$ cat src/rtl/life_pattern_editor.sv
// life_pattern_editor: cursor-driven editor for the life grid seed pattern.
// Board keys move a wrapping cursor and toggle/clear cells while gameState=0.
// Also produces a blinking one-hot cursor overlay for the display path.
// Build option: define LIFE_EDITOR_KEY_REPEAT_EN to auto-repeat held direction keys
// (adds REPEAT_DELAY / REPEAT_RATE parameters).
module life_pattern_editor #(
    parameter int unsigned GRID_SIZE    = 16,
    parameter int unsigned BLINK_CYCLES = 25000000
`ifdef LIFE_EDITOR_KEY_REPEAT_EN
    ,
    parameter int unsigned REPEAT_DELAY = 25000000,
    parameter int unsigned REPEAT_RATE  = 5000000
`endif
) (
    input  logic                                clk,
    input  logic                                reset_n,
    input  logic                                gameState,
    input  logic                                keyUp,
    input  logic                                keyDown,
    input  logic                                keyLeft,
    input  logic                                keyRight,
    input  logic                                keyToggle,
    input  logic                                keyClear,
    output logic [GRID_SIZE-1:0][GRID_SIZE-1:0] userInput,
    output logic [GRID_SIZE-1:0][GRID_SIZE-1:0] cursorMask,
    output logic [$clog2(GRID_SIZE)-1:0]        cursorRow,
    output logic [$clog2(GRID_SIZE)-1:0]        cursorCol
);

    localparam int unsigned CW = $clog2(GRID_SIZE);
    localparam int unsigned BW = (BLINK_CYCLES > 1) ? $clog2(BLINK_CYCLES) : 1;
    localparam int unsigned NK = 6;

    // Key bit positions inside the key vectors
    localparam int unsigned K_UP     = 0;
    localparam int unsigned K_DOWN   = 1;
    localparam int unsigned K_LEFT   = 2;
    localparam int unsigned K_RIGHT  = 3;
    localparam int unsigned K_TOGGLE = 4;
    localparam int unsigned K_CLEAR  = 5;

    localparam logic [CW-1:0] MAX_IDX    = CW'(GRID_SIZE - 1);
    localparam logic [BW-1:0] BLINK_LAST = BW'(BLINK_CYCLES - 1);

    logic [NK-1:0]                       keys;
    logic [NK-1:0]                       key_cur;
    logic [NK-1:0]                       key_prev;
    logic [NK-1:0]                       key_armed;
    logic [NK-1:0]                       press;
    logic [NK-1:0]                       evt;
    logic [GRID_SIZE-1:0][GRID_SIZE-1:0] pattern_d;
    logic [GRID_SIZE-1:0][GRID_SIZE-1:0] mask_d;
    logic [CW-1:0]                       row_d;
    logic [CW-1:0]                       col_d;
    logic [BW-1:0]                       blink_cnt;
    logic                                blink_on;

    assign keys = {keyClear, keyToggle, keyRight, keyLeft, keyDown, keyUp};

    // Sample keys and keep one cycle of history; runs in every game state.
    // A key is armed only after it has been seen low, so one held through reset never fires.
    always_ff @(posedge clk or negedge reset_n) begin
        if (!reset_n) begin
            key_cur   <= '0;
            key_prev  <= '0;
            key_armed <= '0;
        end else begin
            key_cur   <= keys;
            key_prev  <= key_cur;
            key_armed <= key_armed | ~keys;
        end
    end

    assign press = key_cur & ~key_prev & key_armed;

`ifdef LIFE_EDITOR_KEY_REPEAT_EN
    localparam int unsigned   HW        = $clog2(REPEAT_DELAY + REPEAT_RATE + 1);
    localparam logic [HW-1:0] HOLD_FIRE = HW'(REPEAT_DELAY);
    localparam logic [HW-1:0] HOLD_LAST = HW'(REPEAT_DELAY + REPEAT_RATE - 1);

    logic [3:0][HW-1:0] hold_cnt;
    logic [3:0]         rep_evt;

    // Cycles since each direction key was pressed; after the first repeat the count
    // loops over REPEAT_DELAY..REPEAT_DELAY+REPEAT_RATE-1, and release zeroes it.
    always_ff @(posedge clk or negedge reset_n) begin
        if (!reset_n) begin
            hold_cnt <= '0;
        end else begin
            for (int i = 0; i < 4; i++) begin
                if (!(key_cur[i] && key_armed[i])) begin
                    hold_cnt[i] <= '0;
                end else if (hold_cnt[i] == HOLD_LAST) begin
                    hold_cnt[i] <= HOLD_FIRE;
                end else begin
                    hold_cnt[i] <= hold_cnt[i] + 1'b1;
                end
            end
        end
    end

    // Synthetic direction events each time a held key's count lands on REPEAT_DELAY.
    always_comb begin
        rep_evt = '0;
        for (int i = 0; i < 4; i++) begin
            rep_evt[i] = key_cur[i] & key_prev[i] & key_armed[i] & (hold_cnt[i] == HOLD_FIRE);
        end
    end

    assign evt = press | {2'b00, rep_evt};
`else
    assign evt = press;
`endif

    // Next pattern and cursor from this cycle's events; everything holds while running.
    always_comb begin
        pattern_d = userInput;
        row_d     = cursorRow;
        col_d     = cursorCol;
        if (!gameState) begin
            // Toggle uses the pre-move cursor; clear overrides toggle.
            if (evt[K_CLEAR]) begin
                pattern_d = '0;
            end else if (evt[K_TOGGLE]) begin
                pattern_d[cursorRow][cursorCol] = ~userInput[cursorRow][cursorCol];
            end
            if (evt[K_UP] && !evt[K_DOWN]) begin
                row_d = (cursorRow == '0) ? MAX_IDX : cursorRow - 1'b1;
            end else if (evt[K_DOWN] && !evt[K_UP]) begin
                row_d = (cursorRow == MAX_IDX) ? '0 : cursorRow + 1'b1;
            end
            if (evt[K_LEFT] && !evt[K_RIGHT]) begin
                col_d = (cursorCol == '0) ? MAX_IDX : cursorCol - 1'b1;
            end else if (evt[K_RIGHT] && !evt[K_LEFT]) begin
                col_d = (cursorCol == MAX_IDX) ? '0 : cursorCol + 1'b1;
            end
        end
    end

    // Register the pattern and cursor.
    always_ff @(posedge clk or negedge reset_n) begin
        if (!reset_n) begin
            userInput <= '0;
            cursorRow <= '0;
            cursorCol <= '0;
        end else begin
            userInput <= pattern_d;
            cursorRow <= row_d;
            cursorCol <= col_d;
        end
    end

    // Free-running blink counter; the phase flips each time the counter wraps.
    always_ff @(posedge clk or negedge reset_n) begin
        if (!reset_n) begin
            blink_cnt <= '0;
            blink_on  <= 1'b1;
        end else if (blink_cnt == BLINK_LAST) begin
            blink_cnt <= '0;
            blink_on  <= ~blink_on;
        end else begin
            blink_cnt <= blink_cnt + 1'b1;
        end
    end

    // Overlay bit at the cursor, shown only in setup mode during the on phase.
    always_comb begin
        mask_d = '0;
        if (!gameState && blink_on) begin
            mask_d[cursorRow][cursorCol] = 1'b1;
        end
    end

    // Register the overlay; it trails the cursor registers by one cycle.
    always_ff @(posedge clk or negedge reset_n) begin
        if (!reset_n) begin
            cursorMask <= '0;
        end else begin
            cursorMask <= mask_d;
        end
    end

endmodule

$ cat config.mk
export PLATFORM = ihp-sg13g2
export DESIGN_NAME = life_pattern_editor
export DESIGN_NICKNAME = d
export VERILOG_FILES = /design/src/rtl/life_pattern_editor.sv
export SDC_FILE = /design/constraint.sdc
export NUM_CORES = 1
export LEC_CHECK = 0
export BUFFER_PORTS_ARGS = -buffer_cell sg13g2_buf_2
export CAP_MARGIN = 20
export CORE_MARGIN = 22
export CORE_UTILIZATION = 45
export DETAILED_ROUTE_END_ITERATION = 10
export MAX_ROUTING_LAYER = Metal4
export PLACE_DENSITY_LB_ADDON = 0.25
export REMOVE_ABC_BUFFERS = 1
export SLEW_MARGIN = 5
export SYNTH_ARGS = -nofsm -noshare
export SYNTH_HDL_FRONTEND = slang
export SYNTH_SLANG_ARGS = --single-unit
$ cat constraint.sdc
create_clock -name clk -period 1.65 [get_ports clk]
set_clock_uncertainty 0.2 [all_clocks]
set_input_delay 0.165 -clock clk [delete_from_list [all_inputs] [get_ports clk]]
set_output_delay 0.165 -clock clk [all_outputs]
set_load 0.005 [all_outputs]
==> flow_summary.ini, run 1 <==
[clock_network]
h-tree-depth = 4
cts_tree = built
numCtsBuffers = 88
clkLatencyLatePin_ns = 0.35
cts-root-buf = buf_16
cts_buffer_depth = 3
path_clk_slew_ns = 0.03
cts.sinks = 564

[pwr]
p_leak_nw = 3280
power_density_nw_per_um2 = 678
vdd_drop_max_uv = 11600

[layout]
num-fill-cells = 5242
antenna_cells = 0
finalNonFillerCells = 3736
post_route_cells_drive_above_1_share_pct = 29.1
area_growth_pct = 33.8
stdcell_area_sq_um = 65500
final_nets = 3737

[synthesis]
syn_avg_cell_area_sq_um = 18.8
synth-seq-cells = 564
netlist_instances = 2607
yosysSeqAreaShare_pct = 56.4
synth_warnings = 1
ys_types = 37
synth_area_sq_um = 49000
synth_ff_type = dfrbpq_1

[critical_path]
end_kind = flip-flop
crit_arrival_ns = 1.98
cp.buffers_inverters = 7
worstPathCellList = buf_2 > buf_4 > mux2_1 > nor2b_1 > nor4_1 > a221oi_1 > nand4_1 > buf_4 > buf_16 > buf_16 > buf_1 > buf_16 > o21ai_1
path_depth = 13
cp.required_ns = 1.67
worst_r2r_path_depth = 13
crit_fanout = 8
cp_slowest_cell = dfrbpq_2
worst-setup-path-type = reg -> reg
critPathLaunchType = flip-flop
cpPeakStageDelay_ns = 0.20
cp_top_family = buffers and inverters
crit_path_frequent_cell = buf_16

[status]
status = finished, violations left
violations = max-fanout violations, negative setup slack

[die]
start_util_pct = 45.2
die_h_microns = 374
fp.dieW_microns = 374
io_pins = 529
tap_cells = 0
coreArea_sq_um = 108000
rows = 87
die_area_sq_um = 140000

[sta]
setup_ws_ns = -0.309
hold_viol_final = 0
slew_headroom_pct = 87.1
slew_viol_final = 0
period_share_pct = 119
period_minus_slack_ns = 1.96
worst_pin_slew_ns = 0.324
drv_fanout = 1
fmax_mhz = 510
grt_setup_unrepaired = yes
setup_viol = 264

[route]
viasPerCell = 6.57
first_iter_violations = 1681
drt_wl_total_microns = 144000
num_vias = 24600
wl_per_cell_microns = 38.6
first_pass_iters = 5
ant_nets = 0
drc = 0

[global_routing]
grt_pass1_wl_microns = 204000
antenna_found_initial = 0
track_usage_pct = 17.9
grt_max_degree = 17
grt_pass1_vias = 24400
grt_overflow = 0

[placed_design]
place_area_sq_um = 58700
dp_hpwl_microns = 113000
place.gp.congestion = 0.743
port-buffer-count = 528
dp.cells = 3588

[run]
drv_cap = 0

[hold_path]
holdPathStages = 0
hold_path_class = reg -> reg
==> flip-flops by register name (all words and copies together) (netlist names) <==
register / cells
blink_cnt: 25
blink_on: 1
cursorCol: 4
cursorMask: 256
cursorRow: 4
key_armed: 6
key_cur: 6
key_prev: 6
userInput: 256
==> timing repair <==
item | in CTS | in global routing
hold buffers | 6 | 2
resized for setup | 126 | 65
pin swaps | 149 | 85
hold endpoints to repair | 12 | 2
setup buffers | 23 | 25
endpoints found under the setup margin | 381 | 261
==> placed cells by master (no fill, tap or decap), types with 19 or more instances in the layout <==
master,n
nand3_1,154
mux2_1,22
nor2_1,283
buf_16,154
buf_1,437
buf_4,66
buf_2,677
mux4_1,57
nand3b_1,49
nor2b_1,22
buf_8,151
nand2b_1,24
xnor2_1,19
dfrbpq_1,561
a21oi_1,261
nand2_1,126
and2_1,25
o21ai_1,522
==> where the power goes <==
part / total, mW / switching [mW] / internal (mW)
Combinational: 12.1 / 5.68 / 6.39
Clock: 12.8 / 4.25 / 8.53
Sequential: 19.6 / 0.327 / 19.3
==> logic make-up after synthesis <==
kind of cell / count (synthesis) / synth area share [%]
compound gates: 800 / 14.9
xor+xnor: 34 / 1.01
buf+inv: 375 / 9.23
flops: 564 / 56.4
mux: 80 / 5.29
simple gates: 754 / 13.1
==> layer usage <==
layer	vias up	wire length (microns)	GRT usage [%]
Metal2	11700	68400	29.9
Metal5	-	0	-
Metal4	0	7850	0.882
Metal1	11700	-	-
Metal3	1129	67900	21.9
==> area by class of cell <==
class	instances	area, sq um	area share, %
repair buffers	1396	16500	25.3
clock inverters	1	10.9	0.0166
clock buffers	97	4400	6.72
multi-input cells	1668	16900	25.7
flip-flops and latches	564	27600	42.2
inverters	10	63.5	0.0969
==> cells in the mapped netlist, types with 2 or more instances <==
| cell type | count | area share (%) |
|---|---|---|
| mux2_1 | 23 | 0.85 |
| nand3_1 | 154 | 2.9 |
| nand2_1 | 131 | 1.9 |
| nor2_2 | 4 | 0.089 |
| buf_2 | 89 | 1.6 |
| inv_1 | 6 | 0.067 |
| and4_1 | 6 | 0.18 |
| nand4_1 | 14 | 0.31 |
| nor2b_2 | 3 | 0.078 |
| a21oi_1 | 262 | 4.9 |
| nor2b_1 | 24 | 0.44 |
| a22oi_1 | 7 | 0.16 |
| o21ai_1 | 522 | 9.7 |
| and2_1 | 28 | 0.52 |
| mux4_1 | 57 | 4.4 |
| buf_16 | 26 | 2.4 |
| and3_2 | 5 | 0.13 |
| buf_1 | 192 | 2.8 |
| xor2_1 | 15 | 0.44 |
| or2_1 | 3 | 0.056 |
| nor2_1 | 286 | 4.2 |
| xnor2_1 | 19 | 0.56 |
| nor3_1 | 8 | 0.15 |
| nand3b_1 | 49 | 1.3 |
| and3_1 | 6 | 0.16 |
| a221oi_1 | 7 | 0.21 |
| nand2b_1 | 25 | 0.46 |
| inv_2 | 4 | 0.059 |
| buf_4 | 32 | 0.95 |
| nor4_1 | 4 | 0.089 |
| dfrbpq_1 | 564 | 56 |
| buf_8 | 26 | 1.3 |
| a21o_1 | 2 | 0.052 |
==> through the flow <==
step           setup slack [ns]  hold WS [ns]  power, mW   TNS, ns  utilization [%]
2_1_floorplan             -8.52      -0.00814       24.9  -2433.70                -
3_3_place_gp             -0.349      -0.00433       30.4    -86.63             54.2
3_5_place_dp             -0.573      -0.00415       30.5   -139.39             54.2
4_1_cts                  -0.222      0.000211       43.9    -43.05             59.7
5_1_grt                  -0.290       0.00779       45.6    -49.54             60.5
6_report                 -0.309       0.00184       44.4    -50.89             60.5
==> final timing paths <==
| path | start | endpoint | slack (ns) |
|---|---|---|---|
| max in group asynchronous | reset_n | cursorMask[173] | 0.61 |
| min in group asynchronous | reset_n | cursorMask[76] | 0.11 |
| max reg2reg | cursorRow[1] | userInput[101] | -0.31 |
| min | key_cur[5] | key_prev[5] | 0.002 |
| max | cursorRow[1] | userInput[101] | -0.31 |
| min reg2reg | key_cur[5] | key_prev[5] | 0.002 |
No activity file was read; power rests on OpenSTA's default activity.
==> run 2, diff against run 1 <==
clock period = 2.45 ns   (was 1.65 ns; I/O delays follow)
==> run 2 against run 1 <==
Against the previous run: the run ends with max-fanout violations unresolved; first-iteration DRC count shrank 9.3%; non-clock buffer count decreased by 326; sequential cell count is the same; clock power shrank 33%; clock-buffer cell count unchanged; hold slack improved by 0.0014 ns; die area unchanged; setup slack improved by 0.41 ns; fmax fell by 17%; sequential power fell by 33%.
==> flow_summary.ini, run 2 (synthesis results as in run 1) <==
[placed_design]
place.gp.congestion = 0.743
dp_hpwl_microns = 109000
port-buffer-count = 528

[global_routing]
antenna_found_initial = 0
grt_pass1_wl_microns = 197000
grt_max_degree = 17
track_usage_pct = 17.4
grt_overflow = 0
grt_pass1_vias = 23000

[die]
fp.dieW_microns = 374
coreArea_sq_um = 108000
rows = 87
start_util_pct = 45.2
io_pins = 529
die_h_microns = 374
die_area_sq_um = 140000
tap_cells = 0

[status]
status = finished, violations left
violations = max-fanout violations

[pwr]
p_leak_nw = 3560
seqPwrFrac_pct = 48.1
p_comb_share_pct = 20.5
power.clock.fraction_pct = 31.3
vdd_drop_max_uv = 9910
switching_share_pct = 23.6
total_power_mw = 27.5
power_density_nw_per_um2 = 474
p_switching_mw = 6.48
power.internal_mw = 21.0

[clock_network]
postCtsSetupRepairBufs = 0
h-tree-depth = 4
numCtsBuffers = 88
cts_buffer_depth = 3
cts-root-buf = buf_16
cts.sinks = 564
clkLatencyLatePin_ns = 0.34
cts_tree = built
path_clk_slew_ns = 0.03

[critical_path]
worst-setup-path-type = reg -> reg
crit_fanout = 8
critPathLaunchType = flip-flop
cp.required_ns = 2.46
end_kind = flip-flop
crit_arrival_ns = 2.36

[layout]
regArea_sq_um = 27600
post_route_cells_drive_above_1_share_pct = 21.0
layout_common_cells = 576 x buf_2, 563 x dfrbpq_1, 522 x o21ai_1
num-fill-cells = 5753
area_growth_pct = 18.5
final_nets = 3411
antenna_cells = 0
layout_commonest_cell = buf_2
top_regs = cursorMask (256), userInput (256), blink_cnt (25)
multi_input_area_sq_um = 16800

[route]
drt_wl_total_microns = 139000
drc = 0
first_pass_iters = 5
viasPerCell = 6.85
num_vias = 23300
ant_nets = 0
first_iter_violations = 1524
wl_per_cell_microns = 40.9

[sta]
period_minus_slack_ns = 2.35
hold_viol_final = 0
holdWs_ns = 0.00320
period_share_pct = 96.1
fmax_mhz = 425
setup_viol = 0
slew_headroom_pct = 71.7
grt_setup_unrepaired = no
worst_pin_slew_ns = 0.709
slew_viol_final = 0
drv_fanout = 1

[run]
drv_cap = 0

[hold_path]
hold_path_class = reg -> reg
## run 2: cell types whose count changed in the layout (fill, tap and decap cells not counted), sizes merged
| cell | before | now |
|---|---|---|
| dlygate4sd3 | 8 | 7 |
| buf | 1485 | 1160 |
## run 2: per-stage QoR
step / setup WS [ns] / area (sq um) / util [%] / setup TNS, ns / std cells
after floorplan: -7.72 / 44500 / - / -2020.93 / 2242
after global placement: 0.0525 / 53500 / 49.4 / 0 / 3305
after detailed placement: 0.00171 / 53500 / 49.4 / 0 / 3305
after CTS: 0.0142 / 58000 / 53.6 / 0 / 3410
after global routing: 0.00583 / 58000 / 53.6 / 0 / 3410
final: 0.0957 / 58000 / 53.6 / 0 / 3410
## run 2: worst paths after layout
check / start / endpoint / slack (ns) / cells past startpoint
max in group asynchronous: reset_n / userInput[87] / 1.20 / 4
max: cursorRow[3] / userInput[107] / 0.1 / 8
min in group asynchronous: reset_n / cursorMask[11] / 0.16 / 2
min: key_cur[3] / key_prev[3] / 0.003 / 0
min reg2reg: key_cur[3] / key_prev[3] / 0.003 / 0
max reg2reg: cursorRow[3] / userInput[107] / 0.1 / 8
## run 2: routing by layer
| layer | vias to the layer above | global-route usage (%) | wire [microns] |
|---|---|---|---|
| Metal1 | 11100 | - | - |
| Metal2 | 11400 | 29.0 | 65900 |
| Metal3 | 923 | 21.4 | 67700 |
| Metal4 | 0 | 0.534 | 5960 |
| Metal5 | - | - | 0 |
## run 2: power groups by stage
| stage | registers (mW) | logic (mW) | clock network, mW |
|---|---|---|---|
| 2_1_floorplan | 13.6 | 3.21 | 0 |
| 3_3_place_gp | 13.3 | 5.50 | 0 |
| 3_5_place_dp | 13.3 | 5.58 | 0 |
| 4_1_cts | 13.2 | 5.60 | 8.64 |
| 5_1_grt | 13.2 | 6.04 | 8.95 |
| 6_report | 13.2 | 5.64 | 8.62 |
## run 2: layout make-up
type | count | area share [%]
Inverter | 10 | 0.106
Multi-Input combinational cell | 1668 | 29.0
Clock inverter | 1 | 0.0188
Sequential cell | 564 | 47.6
Clock buffer | 97 | 7.58
Timing Repair Buffer | 1070 | 15.7
## run 2: timing repair
| item | 4_1_cts | 5_1_grt |
|---|---|---|
| hold buffers | 7 | 0 |
| gates resized for setup | 0 | 6 |
| endpoints found under the setup margin | 0 | 35 |
| endpoints found under the hold margin | 13 | 0 |
## run 2: critical path, cell delays in order (launching register included)
cell      delay [ns]
dfrbpq_1        0.24
buf_1           0.21
inv_2           0.19
nand2_1         0.16
nor2_1          0.58
buf_1           0.36
a21oi_1         0.13
o21ai_1         0.11
o21ai_1         0.06
==> run 3, diff against run 2 <==
CELL_PAD_IN_SITES_DETAIL_PLACEMENT = 1   (was not set)
CELL_PAD_IN_SITES_GLOBAL_PLACEMENT = 2   (was not set)
CORE_UTILIZATION = 41   (was 45)
==> run 3 against run 2 <==
Against the previous run: the flow still finishes with violations (max-fanout violations); utilization is 4.4 points lower; first-iteration DRC count is 4.1% higher; sequential cell count stayed put; sequential share of layout area is 0.27 points lower; clock-buffer cell count stayed put; power is 1.1% higher; design area is 0.57% higher; critical path type unchanged; critical endpoint is now userInput[218]; largest power group unchanged.
==> flow_summary.ini, run 3 (synthesis results as in run 1) <==
[status]
status = finished, violations left
violations = max-fanout violations

[sta]
tns_ns = 0
holdWs_ns = 0.00726
grt_setup_unrepaired = no
period_share_pct = 94.0
drv_fanout = 1
slew_headroom_pct = 78.6
fmax_mhz = 434
setup_ws_ns = 0.146
hold_viol_final = 0
setup_viol = 0
period_minus_slack_ns = 2.30
worst_pin_slew_ns = 0.537
slew_viol_final = 0

[clock_network]
clkLatencyLatePin_ns = 0.34
cts_tree = built
numCtsBuffers = 88
cts-root-buf = buf_16
cts_buffer_depth = 3
postCtsSetupRepairBufs = 0
post_cts_resized = 0
path_clk_slew_ns = 0.02
h-tree-depth = 4
cts.sinks = 564
ctsHoldBuffers = 7

[layout]
final_nets = 3429
stdcell_area_sq_um = 58300
area_growth_pct = 19.2
finish.utilization_pct = 49.1
layout_commonest_cell = buf_2
post_route_cells_drive_above_1_share_pct = 21.7
finalNonFillerCells = 3428
antenna_cells = 0
top_regs = cursorMask (256), userInput (256), blink_cnt (25)
layout_common_cells = 598 x buf_2, 564 x dfrbpq_1, 522 x o21ai_1

[placed_design]
dp.cells = 3323
port-buffer-count = 528
place_area_sq_um = 53800
dp_slack_ns = 0.150
dp_hpwl_microns = 123000
place.gp.congestion = 0.788

[die]
coreArea_sq_um = 119000
fp.dieW_microns = 390
tap_cells = 0
die_area_sq_um = 152000
io_pins = 529
rows = 91
die_h_microns = 390
start_util_pct = 41.2

[critical_path]
worst-setup-path-type = reg -> reg
crit_path_frequent_cell = buf_1
r2r_start = cursorRow[0]
critPathLaunchType = flip-flop
worstPathCellList = buf_8 > buf_1 > buf_1 > nand2b_1 > nor2_1 > buf_2 > buf_1 > a21oi_1 > o21ai_1 > o21ai_1
cp_slowest_cell = dfrbpq_1
worst_r2r_path_depth = 10
rrSetupSlack_ns = 0.15
crit_arrival_ns = 2.31
cpPeakStageDelay_ns = 0.28
end_kind = flip-flop
rr_endpoint = userInput[218]
crit_fanout = 8
cp.required_ns = 2.46

[run]
drv_cap = 0

[hold_path]
hold_path_class = reg -> reg
min_to = key_prev[0]
min_from = key_cur[0]
holdPathStages = 0

[route]
ant_nets = 0
drc = 0
first_iter_violations = 1586
first_pass_iters = 5
drt_wl_total_microns = 155000
wl_per_cell_microns = 45.1
viasPerCell = 6.83
num_vias = 23400

[pwr]
total_power_mw = 27.8
power_density_nw_per_um2 = 477
p_leak_nw = 3860
vdd_drop_max_uv = 16000

[global_routing]
grt_pass1_vias = 24200
use_metal3_pct = 21.6
busiest_layer = Metal2
track_usage_pct = 17.7
grt_overflow = 0
grt_pass1_wl_microns = 219000
grt_max_degree = 17
use_metal2_pct = 30.1
grt_use_metal4_pct = 0.443
antenna_found_initial = 0
[run 3: cell count changes in the layout (fill, tap and decap cells not counted), sizes merged]
cell	change
buf	+18
[run 3: where the power goes]
group	switching, mW	internal [mW]
clock network	2.91	5.75
logic	3.50	2.41
registers	0.271	13.0
[run 3: layout make-up]
class	instances	area, sq um
fill	7716	60400
sequential	564	27600
multi-input combinational	1668	16800
timing repair buffer	1088	9440
clock buffer	97	4400
inverter	10	61.7
clock inverter	1	10.9
[run 3: worst max path at each step]
stage	start	to	slack, ns
5_1_grt	cursorCol[0]	userInput[226]	0.0009
3_5_place_dp	cursorRow[1]	userInput[226]	0.15
2_1_floorplan	cursorRow[0]	userInput[0]	-7.72
3_3_place_gp	cursorRow[1]	userInput[86]	0.17
4_1_cts	cursorRow[2]	userInput[226]	0.15
6_report	cursorRow[0]	userInput[218]	0.15
[run 3: critical path, delay by kind of cell (launching register included)]
family	cells	cell delay [ns]
buf+inv	5	1.02
flops	1	0.28
simple gates	2	0.36
compound gates	3	0.31
[run 3: per-layer routing]
layer   wire length, microns  share of wire [%]
Metal2                 76500                 50
Metal3                 73300                 47
Metal4                  4720                3.1
Metal5                     0                  0
